--- config.mk ---
export PLATFORM = asap7
export DESIGN_NAME = vga_timing_gen
export DESIGN_NICKNAME = d
export VERILOG_FILES = /design/src/rtl/vga_timing_gen.sv
export SDC_FILE = /design/constraint.sdc
export NUM_CORES = 1
export LEC_CHECK = 0
export ABC_AREA = 1
export BUFFER_PORTS_ARGS = -buffer_cell BUFx4_ASAP7_75t_R
export CAP_MARGIN = 10
export CORE_ASPECT_RATIO = 0.7
export CORE_MARGIN = 2.5
export CORE_UTILIZATION = 45
export CORNER = BC
export DETAILED_ROUTE_END_ITERATION = 12
export PLACE_DENSITY = 0.79
export SLEW_MARGIN = 25
export SYNTH_ARGS = -nofsm -noshare
export SYNTH_HDL_FRONTEND = slang
export SYNTH_SLANG_ARGS = --single-unit
--- constraint.sdc ---
# times in ps, capacitances in fF
create_clock -name clk_25MHz -period 178 [get_ports clk_25MHz]
set_clock_uncertainty 15 [all_clocks]
set_input_delay 8.9 -clock clk_25MHz [delete_from_list [all_inputs] [get_ports clk_25MHz]]
set_output_delay 8.9 -clock clk_25MHz [all_outputs]
set_load 1 [all_outputs]
--- src/rtl/vga_timing_gen.sv ---
// vga_timing_gen: VGA pixel/line counters with sync, blanking and line/frame start pulses
module vga_timing_gen #(
  parameter int   H_ACTIVE  = 640,
  parameter int   H_FP      = 16,
  parameter int   H_SYNC    = 96,
  parameter int   H_BP      = 48,
  parameter int   V_ACTIVE  = 480,
  parameter int   V_FP      = 10,
  parameter int   V_SYNC    = 2,
  parameter int   V_BP      = 33,
  parameter logic HSYNC_POL = 1'b0,
  parameter logic VSYNC_POL = 1'b0,
  parameter int   CNT_W     = 16
) (
  input  logic             clk_25MHz,
  input  logic             reset_n,
  input  logic             pix_en,
  output logic [CNT_W-1:0] H_Counter_Value,
  output logic [CNT_W-1:0] V_Counter_Value,
  output logic             hsync,
  output logic             vsync,
  output logic             video_on,
  output logic             line_start,
  output logic             frame_start
);
  localparam int H_TOTAL = H_ACTIVE + H_FP + H_SYNC + H_BP;
  localparam int V_TOTAL = V_ACTIVE + V_FP + V_SYNC + V_BP;
  localparam logic [CNT_W-1:0] H_LAST = CNT_W'(H_TOTAL - 1);
  localparam logic [CNT_W-1:0] V_LAST = CNT_W'(V_TOTAL - 1);
  localparam logic [CNT_W-1:0] H_VIS  = CNT_W'(H_ACTIVE);
  localparam logic [CNT_W-1:0] V_VIS  = CNT_W'(V_ACTIVE);
  localparam logic [CNT_W-1:0] HS_BEG = CNT_W'(H_ACTIVE + H_FP);
  localparam logic [CNT_W-1:0] HS_END = CNT_W'(H_ACTIVE + H_FP + H_SYNC - 1);
  localparam logic [CNT_W-1:0] VS_BEG = CNT_W'(V_ACTIVE + V_FP);
  localparam logic [CNT_W-1:0] VS_END = CNT_W'(V_ACTIVE + V_FP + V_SYNC - 1);
  logic [CNT_W-1:0] h_q, h_d, v_q, v_d;
  logic lw_q, lw_d, fw_q, fw_d, ls_q, fs_q;
  always_comb begin
    lw_d = pix_en && (h_q == H_LAST);
    fw_d = lw_d && (v_q == V_LAST);
    h_d  = pix_en ? (lw_d ? '0 : h_q + CNT_W'(1)) : h_q;
    v_d  = lw_d ? (fw_d ? '0 : v_q + CNT_W'(1)) : v_q;
  end
  // pulses trail the wrap by one clock so they appear while the counters read (0,x)+1
  always_ff @(posedge clk_25MHz) begin
    if (!reset_n) begin
      h_q  <= H_LAST;
      v_q  <= V_LAST;
      lw_q <= 1'b0;
      fw_q <= 1'b0;
      ls_q <= 1'b0;
      fs_q <= 1'b0;
    end else begin
      h_q  <= h_d;
      v_q  <= v_d;
      lw_q <= lw_d;
      fw_q <= fw_d;
      ls_q <= lw_q;
      fs_q <= fw_q;
    end
  end
  assign H_Counter_Value = h_q;
  assign V_Counter_Value = v_q;
  assign video_on        = (h_q < H_VIS) && (v_q < V_VIS);
  assign hsync           = (h_q >= HS_BEG && h_q <= HS_END) ? HSYNC_POL : ~HSYNC_POL;
  assign vsync           = (v_q >= VS_BEG && v_q <= VS_END) ? VSYNC_POL : ~VSYNC_POL;
  assign line_start      = ls_q;
  assign frame_start     = fs_q;
endmodule

# Word level (Yosys, flattened, before mapping)

Cells that the tools add are included.

$add $sub $neg: 2
Magnitude comparators: 6
Equal/unequal tests: 2
Mux-type cells: 4
Reductions and logical operators: 5

Operator list:

| kind                                                             | count |
|---|---|
| adder 16 x 1 -> 16 bit, second input constant                    | 2 |
| == test 16 x 10 -> 1 bit, second input constant                  | 2 |
| 2-to-1 mux 16 bit                                                | 2 |
| >= comparator 16 x 10 -> 1 bit, second input constant            | 1 |
| >= comparator 16 x 9 -> 1 bit, second input constant             | 1 |
| less-or-equal comparator 16 x 10 -> 1 bit, second input constant | 1 |
| less-or-equal comparator 16 x 9 -> 1 bit, second input constant  | 1 |
| less-than comparator 16 x 10 -> 1 bit, second input constant     | 1 |
| less-than comparator 16 x 9 -> 1 bit, second input constant      | 1 |
| logical AND 1 bit                                                | 5 |
| 2-to-1 mux 1 bit                                                 | 2 |

Flip-flop bits (word level): 36
Input bits: 3
Output and inout port bits: 37
Word-level logic and storage cells: 25

# Depth between registers and ports, before layout

Gate-level depths: netlist (run 1).

Depth in word-level cells: 4
Depth in mapped cells: 9
Gate-level depth less buffers: 9

# Least setup slack after synthesis (run 1)

Ideal clock, no wire load.

Path kind: register -> register
From: register h_q[8] (netlist: H_Counter_Value[8])
To: register v_q[11] (netlist: V_Counter_Value[11])
Setup time: 15.4 ps
Arrival time: 167.1 ps
Data required time: 147.6 ps
Path slack: -19.5 ps
Cell stages (with the launch flop): 9
Buffers on the path: 0
Period minus slack after synthesis: 197.5 ps
Cell sequence: DFFHQNx1 > NOR2x2 > INVx3 > NOR2x2 > NAND3x2 > NOR2x2 > NAND3x2 > OAI21x1 > NOR2x2

Cells in the longest elaborated chain, start to end: 4

Ends and longest elaborated chain:

| what                         | line | source |
|---|---|---|
| start: declaration           | 36   | `logic [CNT_W-1:0] h_q, h_d, v_q, v_d;` |
| start signal: assignment     | 47   | `h_q <= H_LAST;` |
| start signal: assignment     | 54   | `h_q <= h_d;` |
| == test 16 x 10 -> 1 bit (*) | 39   | `lw_d = pix_en && (h_q == H_LAST);` |
| logical AND 1 bit (*)        | 39   |  |
| logical AND 1 bit            | 40   | `fw_d = lw_d && (v_q == V_LAST);` |
| 2-to-1 mux 16 bit            | 42   | `v_d = lw_d ? (fw_d ? '0 : v_q + CNT_W'(1)) : v_q;` |
| end signal: assignment       | 55   | `v_q <= v_d;` |
| end: declaration             | 36   |  |

Mark *: on every way between the ends. The rest lies on a longest branch, timed or not.
A chain may end at the register's enable or synchronous reset.

# Final worst setup path (run 1)

From: register h_q[5] (netlist: H_Counter_Value[5])
To: output port hsync

Cells in the longest elaborated chain, start to end: 3
Elaborated cells on any way between the ends: 4
Those cells by class: 2 x order compare; 1 x mux; 1 x reduce/logical

Ends and longest elaborated chain:

| what                                                                                               | line | source |
|---|---|---|
| >= comparator 16 x 10 -> 1 bit / less-or-equal comparator 16 x 10 -> 1 bit (equally long branches) | 65   | `assign hsync = (h_q >= HS_BEG && h_q <= HS_END) ? HSYNC_POL : ~HSYNC_POL;` |
| logical AND 1 bit (*)                                                                              | 65   |  |
| 2-to-1 mux 1 bit (*)                                                                               | 65   |  |
| end: declaration                                                                                   | 20   | `output logic hsync,` |

Marked as above.

==> results of run 1 <==
## cells by family (layout without fill, tap and decap cells)
group / Yosys count / after routing
AO/OA/AOI/OAI: 44 / 44
XOR/XNOR: 7 / 7
buffers and inverters: 55 / 183
flip-flops: 36 / 36
AND/OR/NAND/NOR: 158 / 158
## worst max path at each step
stage	end	slack, ps	cells after the start
floorplan	V_Counter_Value[8]	-14	8
global placement	V_Counter_Value[11]	-9	7
detailed placement	V_Counter_Value[2]	-11	7
CTS	hsync	-29	5
global route	hsync	-33	5
finish	hsync	-28	5
## layer usage
| metal | track usage | wire [microns] | vias up | share of wire |
|---|---|---|---|---|
| M7 | 0 | 0 | - | 0 |
| M6 | 0 | 0 | 0 | 0 |
| M5 | 0.00912 | 19 | 0 | 0.023 |
| M4 | 0.0237 | 100 | 38 | 0.12 |
| M3 | 0.0993 | 399 | 166 | 0.47 |
| M2 | 0.119 | 325 | 1522 | 0.39 |
| M1 | - | - | 1206 | - |
## repair_timing
| action | in CTS | in global routing |
|---|---|---|
| endpoints found under the hold margin | 16 | 0 |
| gates cloned | 0 | 0 |
| endpoints found under the setup margin | 23 | 28 |
| pin swaps | 30 | 23 |
| setup buffers | 17 | 9 |
| resized for setup | 28 | 13 |
| hold buffers | 6 | 0 |
## placed cells by master, fill, tap and decap left out, types with 8 or more instances in the layout
| cell | synthesis | routed |
|---|---|---|
| NOR2x1 | 35 | 29 |
| AND3x1 | 11 | 9 |
| NAND2x2 | 7 | 14 |
| INVx2 | 9 | 9 |
| DFFHQNx1 | 36 | 28 |
| AND2x2 | 15 | 14 |
| BUFx2 | 5 | 8 |
| AND4x1 | 10 | 9 |
| AO21x1 | 9 | 9 |
| NAND2x1 | 35 | 28 |
| INVx1 | 35 | 32 |
| OA21x2 | 9 | 9 |
| BUFx3 | 2 | 74 |
| AOI21x1 | 12 | 12 |
| BUFx4 | 0 | 41 |
| BUFx6f | 1 | 11 |
| DFFHQNx2 | 0 | 8 |
| OR4x1 | 8 | 8 |
| OAI21x1 | 12 | 12 |
| NOR2x2 | 11 | 17 |
## layout make-up
cell class	count	area (sq um)
Fill cell	371	25.6
Multi-Input combinational cell	209	24.9
Timing Repair Buffer	129	12.4
Sequential cell	36	10.6
Inverter	46	2.35
Tap cell	54	1.57
Clock buffer	8	0.889
## where the power goes
group | leakage (nW) | switching (W) | internal [W] | total, W
clock | 0.696 | 0.000104 | 0.000119 | 0.000223
combinational | 35.8 | 0.000183 | 0.000177 | 0.000360
sequential | 5.87 | 0.0000181 | 0.000331 | 0.000349
## tightest hold or removal path: stages
cell     delay (ps)
BUFx2            10
BUFx2            12
BUFx4            19
OA211x2          26
## sequential cells by signal, indices dropped and copies added (netlist names)
signal / cells
H_Counter_Value: 16
V_Counter_Value: 16
frame_start: 1
fw_q: 1
line_start: 1
lw_q: 1
## through the flow
step | setup TNS [ps] | cell area, sq um | util
global route | -536 | 52.7 | 0.673
finish | -377 | 52.7 | 0.673
floorplan | -190 | 37.3 | -
detailed placement | -163 | 47.1 | 0.602
global placement | -108 | 47.1 | 0.602
CTS | -269 | 51.0 | 0.651
## synth_stat cells (all sizes together), types with 2 or more instances
cell / number
AND2: 17
AND4: 10
OR4: 8
NAND3: 13
NAND2: 42
BUF: 9
OAI21: 12
XOR2: 7
AND3: 12
OA21: 9
NOR2: 46
AOI21: 12
DFFHQN: 36
NOR3: 7
OA211: 2
INV: 46
AO21: 9
==> summary.txt, run 1 <==
RSZ-0062 raised after global routing - true
WHS Endpoint - H_Counter_Value[7]
Pwr Density - 17700 nW/um^2
Post-synthesis sequential area ratio - 0.286
Achievable Freq - 4840 MHz
Post-DRT Antenna Nets - 0
Synth area leader - DFFHQNx1
Leading register cell type out of synthesis - DFFHQNx1
Clk pin slew, worst setup/hold paths - 18 ps
TritonRoute pass-1 iters - 4
First-pass GRT wire length - 1370 microns
Clock Path Buffers - 2
Failing checks - negative setup slack
Mean post-synth cell area - 0.122 sq um
Slowest-stage cell, CP - DFFHQNx2
Synth Instances - 300
Layout area overhead - 43.5%
Crit path max fanout - 4
IO Port Bufs - 39
Core area - 78.3 sq um
Die X - 15.8 microns
Die H - 12.6 microns
Root Buffer - BUFx4
Hold WS - 9.12 ps
Hold path cells - 4
Tot GR Track Use - 0.0519
WP data arrival - 183 ps
HP Class - input pin to flop
Yosys warns - 1
Synth top area cells - DFFHQNx1 29%, NAND2x1 8.3%, NOR2x1 8.3%, NOR2x2 4.4%, NAND3x1 4.4%
Share of layout cells above drive strength 1 - 0.556
Worst slack, placed - -11.4 ps
Syn_nets - 303
Crit path from - H_Counter_Value[5]
# setup viols final - 27
Wire per inst - 1.75 microns
Area share of the largest cell type after synthesis - 0.286
Clock Latency Late Sink - 42 ps
Total power - 0.000932 W
Num CTS Buffers - 5
Least-Margin Pin Slew - 52.5 ps
Final Hold Viols - 0
Fin. max-slew vios - 0
Crit Path Category - flop to output pin
Largest family of logic cells by synthesized area - simple AND/OR/NAND/NOR gates
Post-placement cell count - 442
Period utilization - 1.16
CTS tree - built
Final wirelength - 844 microns
Cell row count - 27
Via count - 2932
Post-Layout Cell Count - 482
Iter 0 DRT Violations - 42
H-tree levels - 2
Fin crit period - 206 ps
Fraction of registers with async set/reset - 0
Reg2Reg Depth - 8
Simple-gate area share of the yosys netlist - 0.471
Ports - 40
Max incr delay on CP - 51 ps
Fin nets - 430
Worst vdd ir - 7010 uV
Die ar. - 198 sq um
Initial Util - 0.469
Netlist cell types - 33
Min-delay src - reset_n
Worst R2R Setup Slack - -23 ps
Worst reg2reg startpoint - H_Counter_Value[8]
Compound-Gate Fraction of Synth Area - 0.129
Crit path max-delay family - flip-flops
Slew margin rel. - 0.836
CP Cell Sequence - NAND2x1, BUFx3, OAI21x1, OR4x1, BUFx4f
Max cap viols - 0
Startpoint types - flop
Status - finished with violations
WP buf/inv - 2
Worst setup margin - -28.5 ps
# diodes - 0
Post-detail-place hpwl - 672 microns
Pin count of the biggest net entering global routing - 12
Post-synthesis adder-cell area fraction - 0
Routability cong. - 0.590
Crit end category - output pin
CTS Sinks - 36
Synthesis-stage register bit count - 36
DR DRC count - 0
R2R Path End - H_Counter_Value[13]
Required time worst endpoint - 154 ps
XOR/XNOR Fraction of Synth Area - 0.0310
Leak pwr - 42.4 nW
Vias in the first global route - 2785
Grt ovf - 0
Via density - 6.08
Netlist Area Pre-Place - 36.7 sq um
Note: power is estimated with default switching activity, not from simulation.
==> run 2, diff against run 1 <==
--- a/config.mk
+++ b/config.mk
@@ -14,6 +14,7 @@
 export CORNER = BC
 export DETAILED_ROUTE_END_ITERATION = 12
 export PLACE_DENSITY = 0.79
+export SETUP_SLACK_MARGIN = 10.0
 export SLEW_MARGIN = 25
 export SYNTH_ARGS = -nofsm -noshare
 export SYNTH_HDL_FRONTEND = slang
==> run 2 against run 1 <==
The flow still finishes with violations (negative setup slack). Register-to-register slack improved by 5 ps. Worst setup slack is essentially flat. Die area did not move. Largest power group unchanged.
==> summary.txt, run 2 (same netlist as run 1, synthesis figures left out) <==
Failing checks - negative setup slack (unchanged)
Pin count of the biggest net entering global routing - 13 (was 12)
Die ar. - 198 sq um (unchanged)
Achievable Freq - 4840 MHz (about the same)
Pwr Density - 17000 nW/um^2 (was 17700 nW/um^2)
TritonRoute pass-1 iters - 4 (unchanged)
IO Port Bufs - 39 (unchanged)
# setup viols final - 28 (was 27)
Die X - 15.8 microns (unchanged)
Clock Latency Late Sink - 42 ps (about the same)
Crit path max fanout - 3 (was 4)
Max incr delay on CP - 49 ps (was 51 ps)
DR DRC count - 0 (unchanged)
H-tree levels - 2 (unchanged)
Required time worst endpoint - 154 ps (about the same)
WL M4 - 106 microns (was 100 microns)
Filler instances - 369 (was 371)
Crit Path Category - flop to output pin (unchanged)
Worst slack, placed - -13.1 ps (was -11.4 ps)
Wire per inst - 1.83 microns (was 1.75 microns)
Ports - 40 (unchanged)
Tot GR Track Use - 0.0526 (was 0.0519)
Commonest non-fill, non-tap cell in the layout - BUFx3 (unchanged)
FF+latch area - 10.6 sq um (about the same)
Area post-placement - 47.0 sq um (was 47.1 sq um)
WP data arrival - 183 ps (about the same)
Fin crit period - 206 ps (about the same)
Worst setup margin - -28.5 ps (about the same)
Fin nets - 426 (was 430)
Die H - 12.6 microns (unchanged)
CP Cell Sequence - BUFx6f, INVx3, OR4x1, OR4x1, BUFx4f (was NAND2x1, BUFx3, OAI21x1, OR4x1, BUFx4f)
Layout area overhead - 43.8% (was 43.5%)
Final Hold Viols - 0 (unchanged)
Highest-count cells in the layout ignoring fill and taps - 60 x BUFx3, 36 x BUFx4, 30 x NAND2x1 (was 74 x BUFx3, 41 x BUFx4, 32 x INVx1)
Final wirelength - 876 microns (was 844 microns)
M2 WL - 342 microns (was 325 microns)
Cell row count - 27 (unchanged)
Clk pin slew, worst setup/hold paths - 18 ps (about the same)
Final Cell Area - 52.8 sq um (was 52.7 sq um)
Clock Path Buffers - 2 (unchanged)
Root Buffer - BUFx4 (unchanged)
CTS Sinks - 36 (unchanged)
WL M3 - 409 microns (was 399 microns)
Leak pwr - 43.3 nW (was 42.4 nW)
Status - finished with violations (unchanged)
Core area - 78.3 sq um (unchanged)
Via density - 6.27 (was 6.08)
# diodes - 0 (unchanged)
Total power - 0.000897 W (was 0.000932 W)
Slew margin rel. - 0.828 (was 0.836)
Max cap viols - 0 (unchanged)
Routability cong. - 0.570 (was 0.590)
RSZ-0062 raised after global routing - true (unchanged)
First-pass GRT wire length - 1360 microns (was 1370 microns)
Post-detail-place hpwl - 674 microns (was 672 microns)
Worst vdd ir - 6930 uV (was 7010 uV)
Startpoint types - flop (unchanged)
Share of layout cells above drive strength 1 - 0.559 (was 0.556)
Crit end category - output pin (unchanged)
Post-DRT Antenna Nets - 0 (unchanged)
Iter 0 DRT Violations - 53 (was 42)
Grt ovf - 0 (unchanged)
Period utilization - 1.16 (about the same)
Initial Util - 0.469 (unchanged)
Num CTS Buffers - 5 (unchanged)
HP Class - input pin to flop (unchanged)
CTS tree - built (unchanged)
Fin. max-slew vios - 0 (unchanged)
Crit path top cell by count - OR4x1
Slowest-stage cell, CP - DFFHQNx2 (unchanged)
Area of the multi-input gates - 24.6 sq um (was 24.9 sq um)
Least-Margin Pin Slew - 55.0 ps (was 52.5 ps)
Vias in the first global route - 2770 (was 2785)
Via count - 2995 (was 2932)
## run 2: path summary, 6_finish.rpt
kind	start	end	slack (ps)	depth (start not counted)
max reg2reg	H_Counter_Value[8]	V_Counter_Value[4]	-19	9
min reg2reg	fw_q	frame_start	16	1
min	reset_n	H_Counter_Value[7]	9	4
max	H_Counter_Value[8]	hsync	-28	5
## run 2: layout make-up
| type | instances | share of cell area |
|---|---|---|
| multi-input cells | 209 | 0.465 |
| repair buffers | 125 | 0.242 |
| flip-flops and latches | 36 | 0.201 |
| inverters | 46 | 0.0472 |
| well taps | 54 | 0.0298 |
| clock buffers | 8 | 0.0146 |
## run 2: repair_timing
action	4_1_cts	5_1_grt
gates resized for setup	39	35
setup buffers	17	14
hold buffers	6	0
setup endpoints to repair	36	43
gates cloned	0	0
pin swaps	36	25
hold endpoints to repair	21	0
## run 2: power by group
| part | switching, W | internal [W] | leakage (nW) |
|---|---|---|---|
| registers | 0.0000159 | 0.000331 | 5.89 |
| logic | 0.000176 | 0.000173 | 36.8 |
| clock network | 0.000106 | 0.0000952 | 0.554 |
## run 2: metal layers
layer / vias to the layer above / part of all wire / global-route usage
M1: 1203 / - / -
M2: 1593 / 0.39 / 0.124
M3: 168 / 0.47 / 0.0983
M4: 31 / 0.12 / 0.0226
M5: 0 / 0.021 / 0.0103
M6: 0 / 0 / 0
M7: - / 0 / 0
## run 2: worst max-delay path, delay by kind of cell, from the launching register on
kind | cells | cell delay, ps
simple gates | 2 | 55
flops | 1 | 49
buf+inv | 3 | 36
## run 2: metrics by stage
stage | setup TNS (ps) | hold WS, ps | cells | utilization
after detailed placement | -177 | 18.4 | 439 | 0.601
after CTS | -311 | 8.45 | 470 | 0.653
after global placement | -132 | 17.9 | 439 | 0.601
after floorplan | -189 | -3.80 | 300 | -
final | -373 | 8.77 | 478 | 0.674
after global routing | -504 | 9.41 | 478 | 0.674
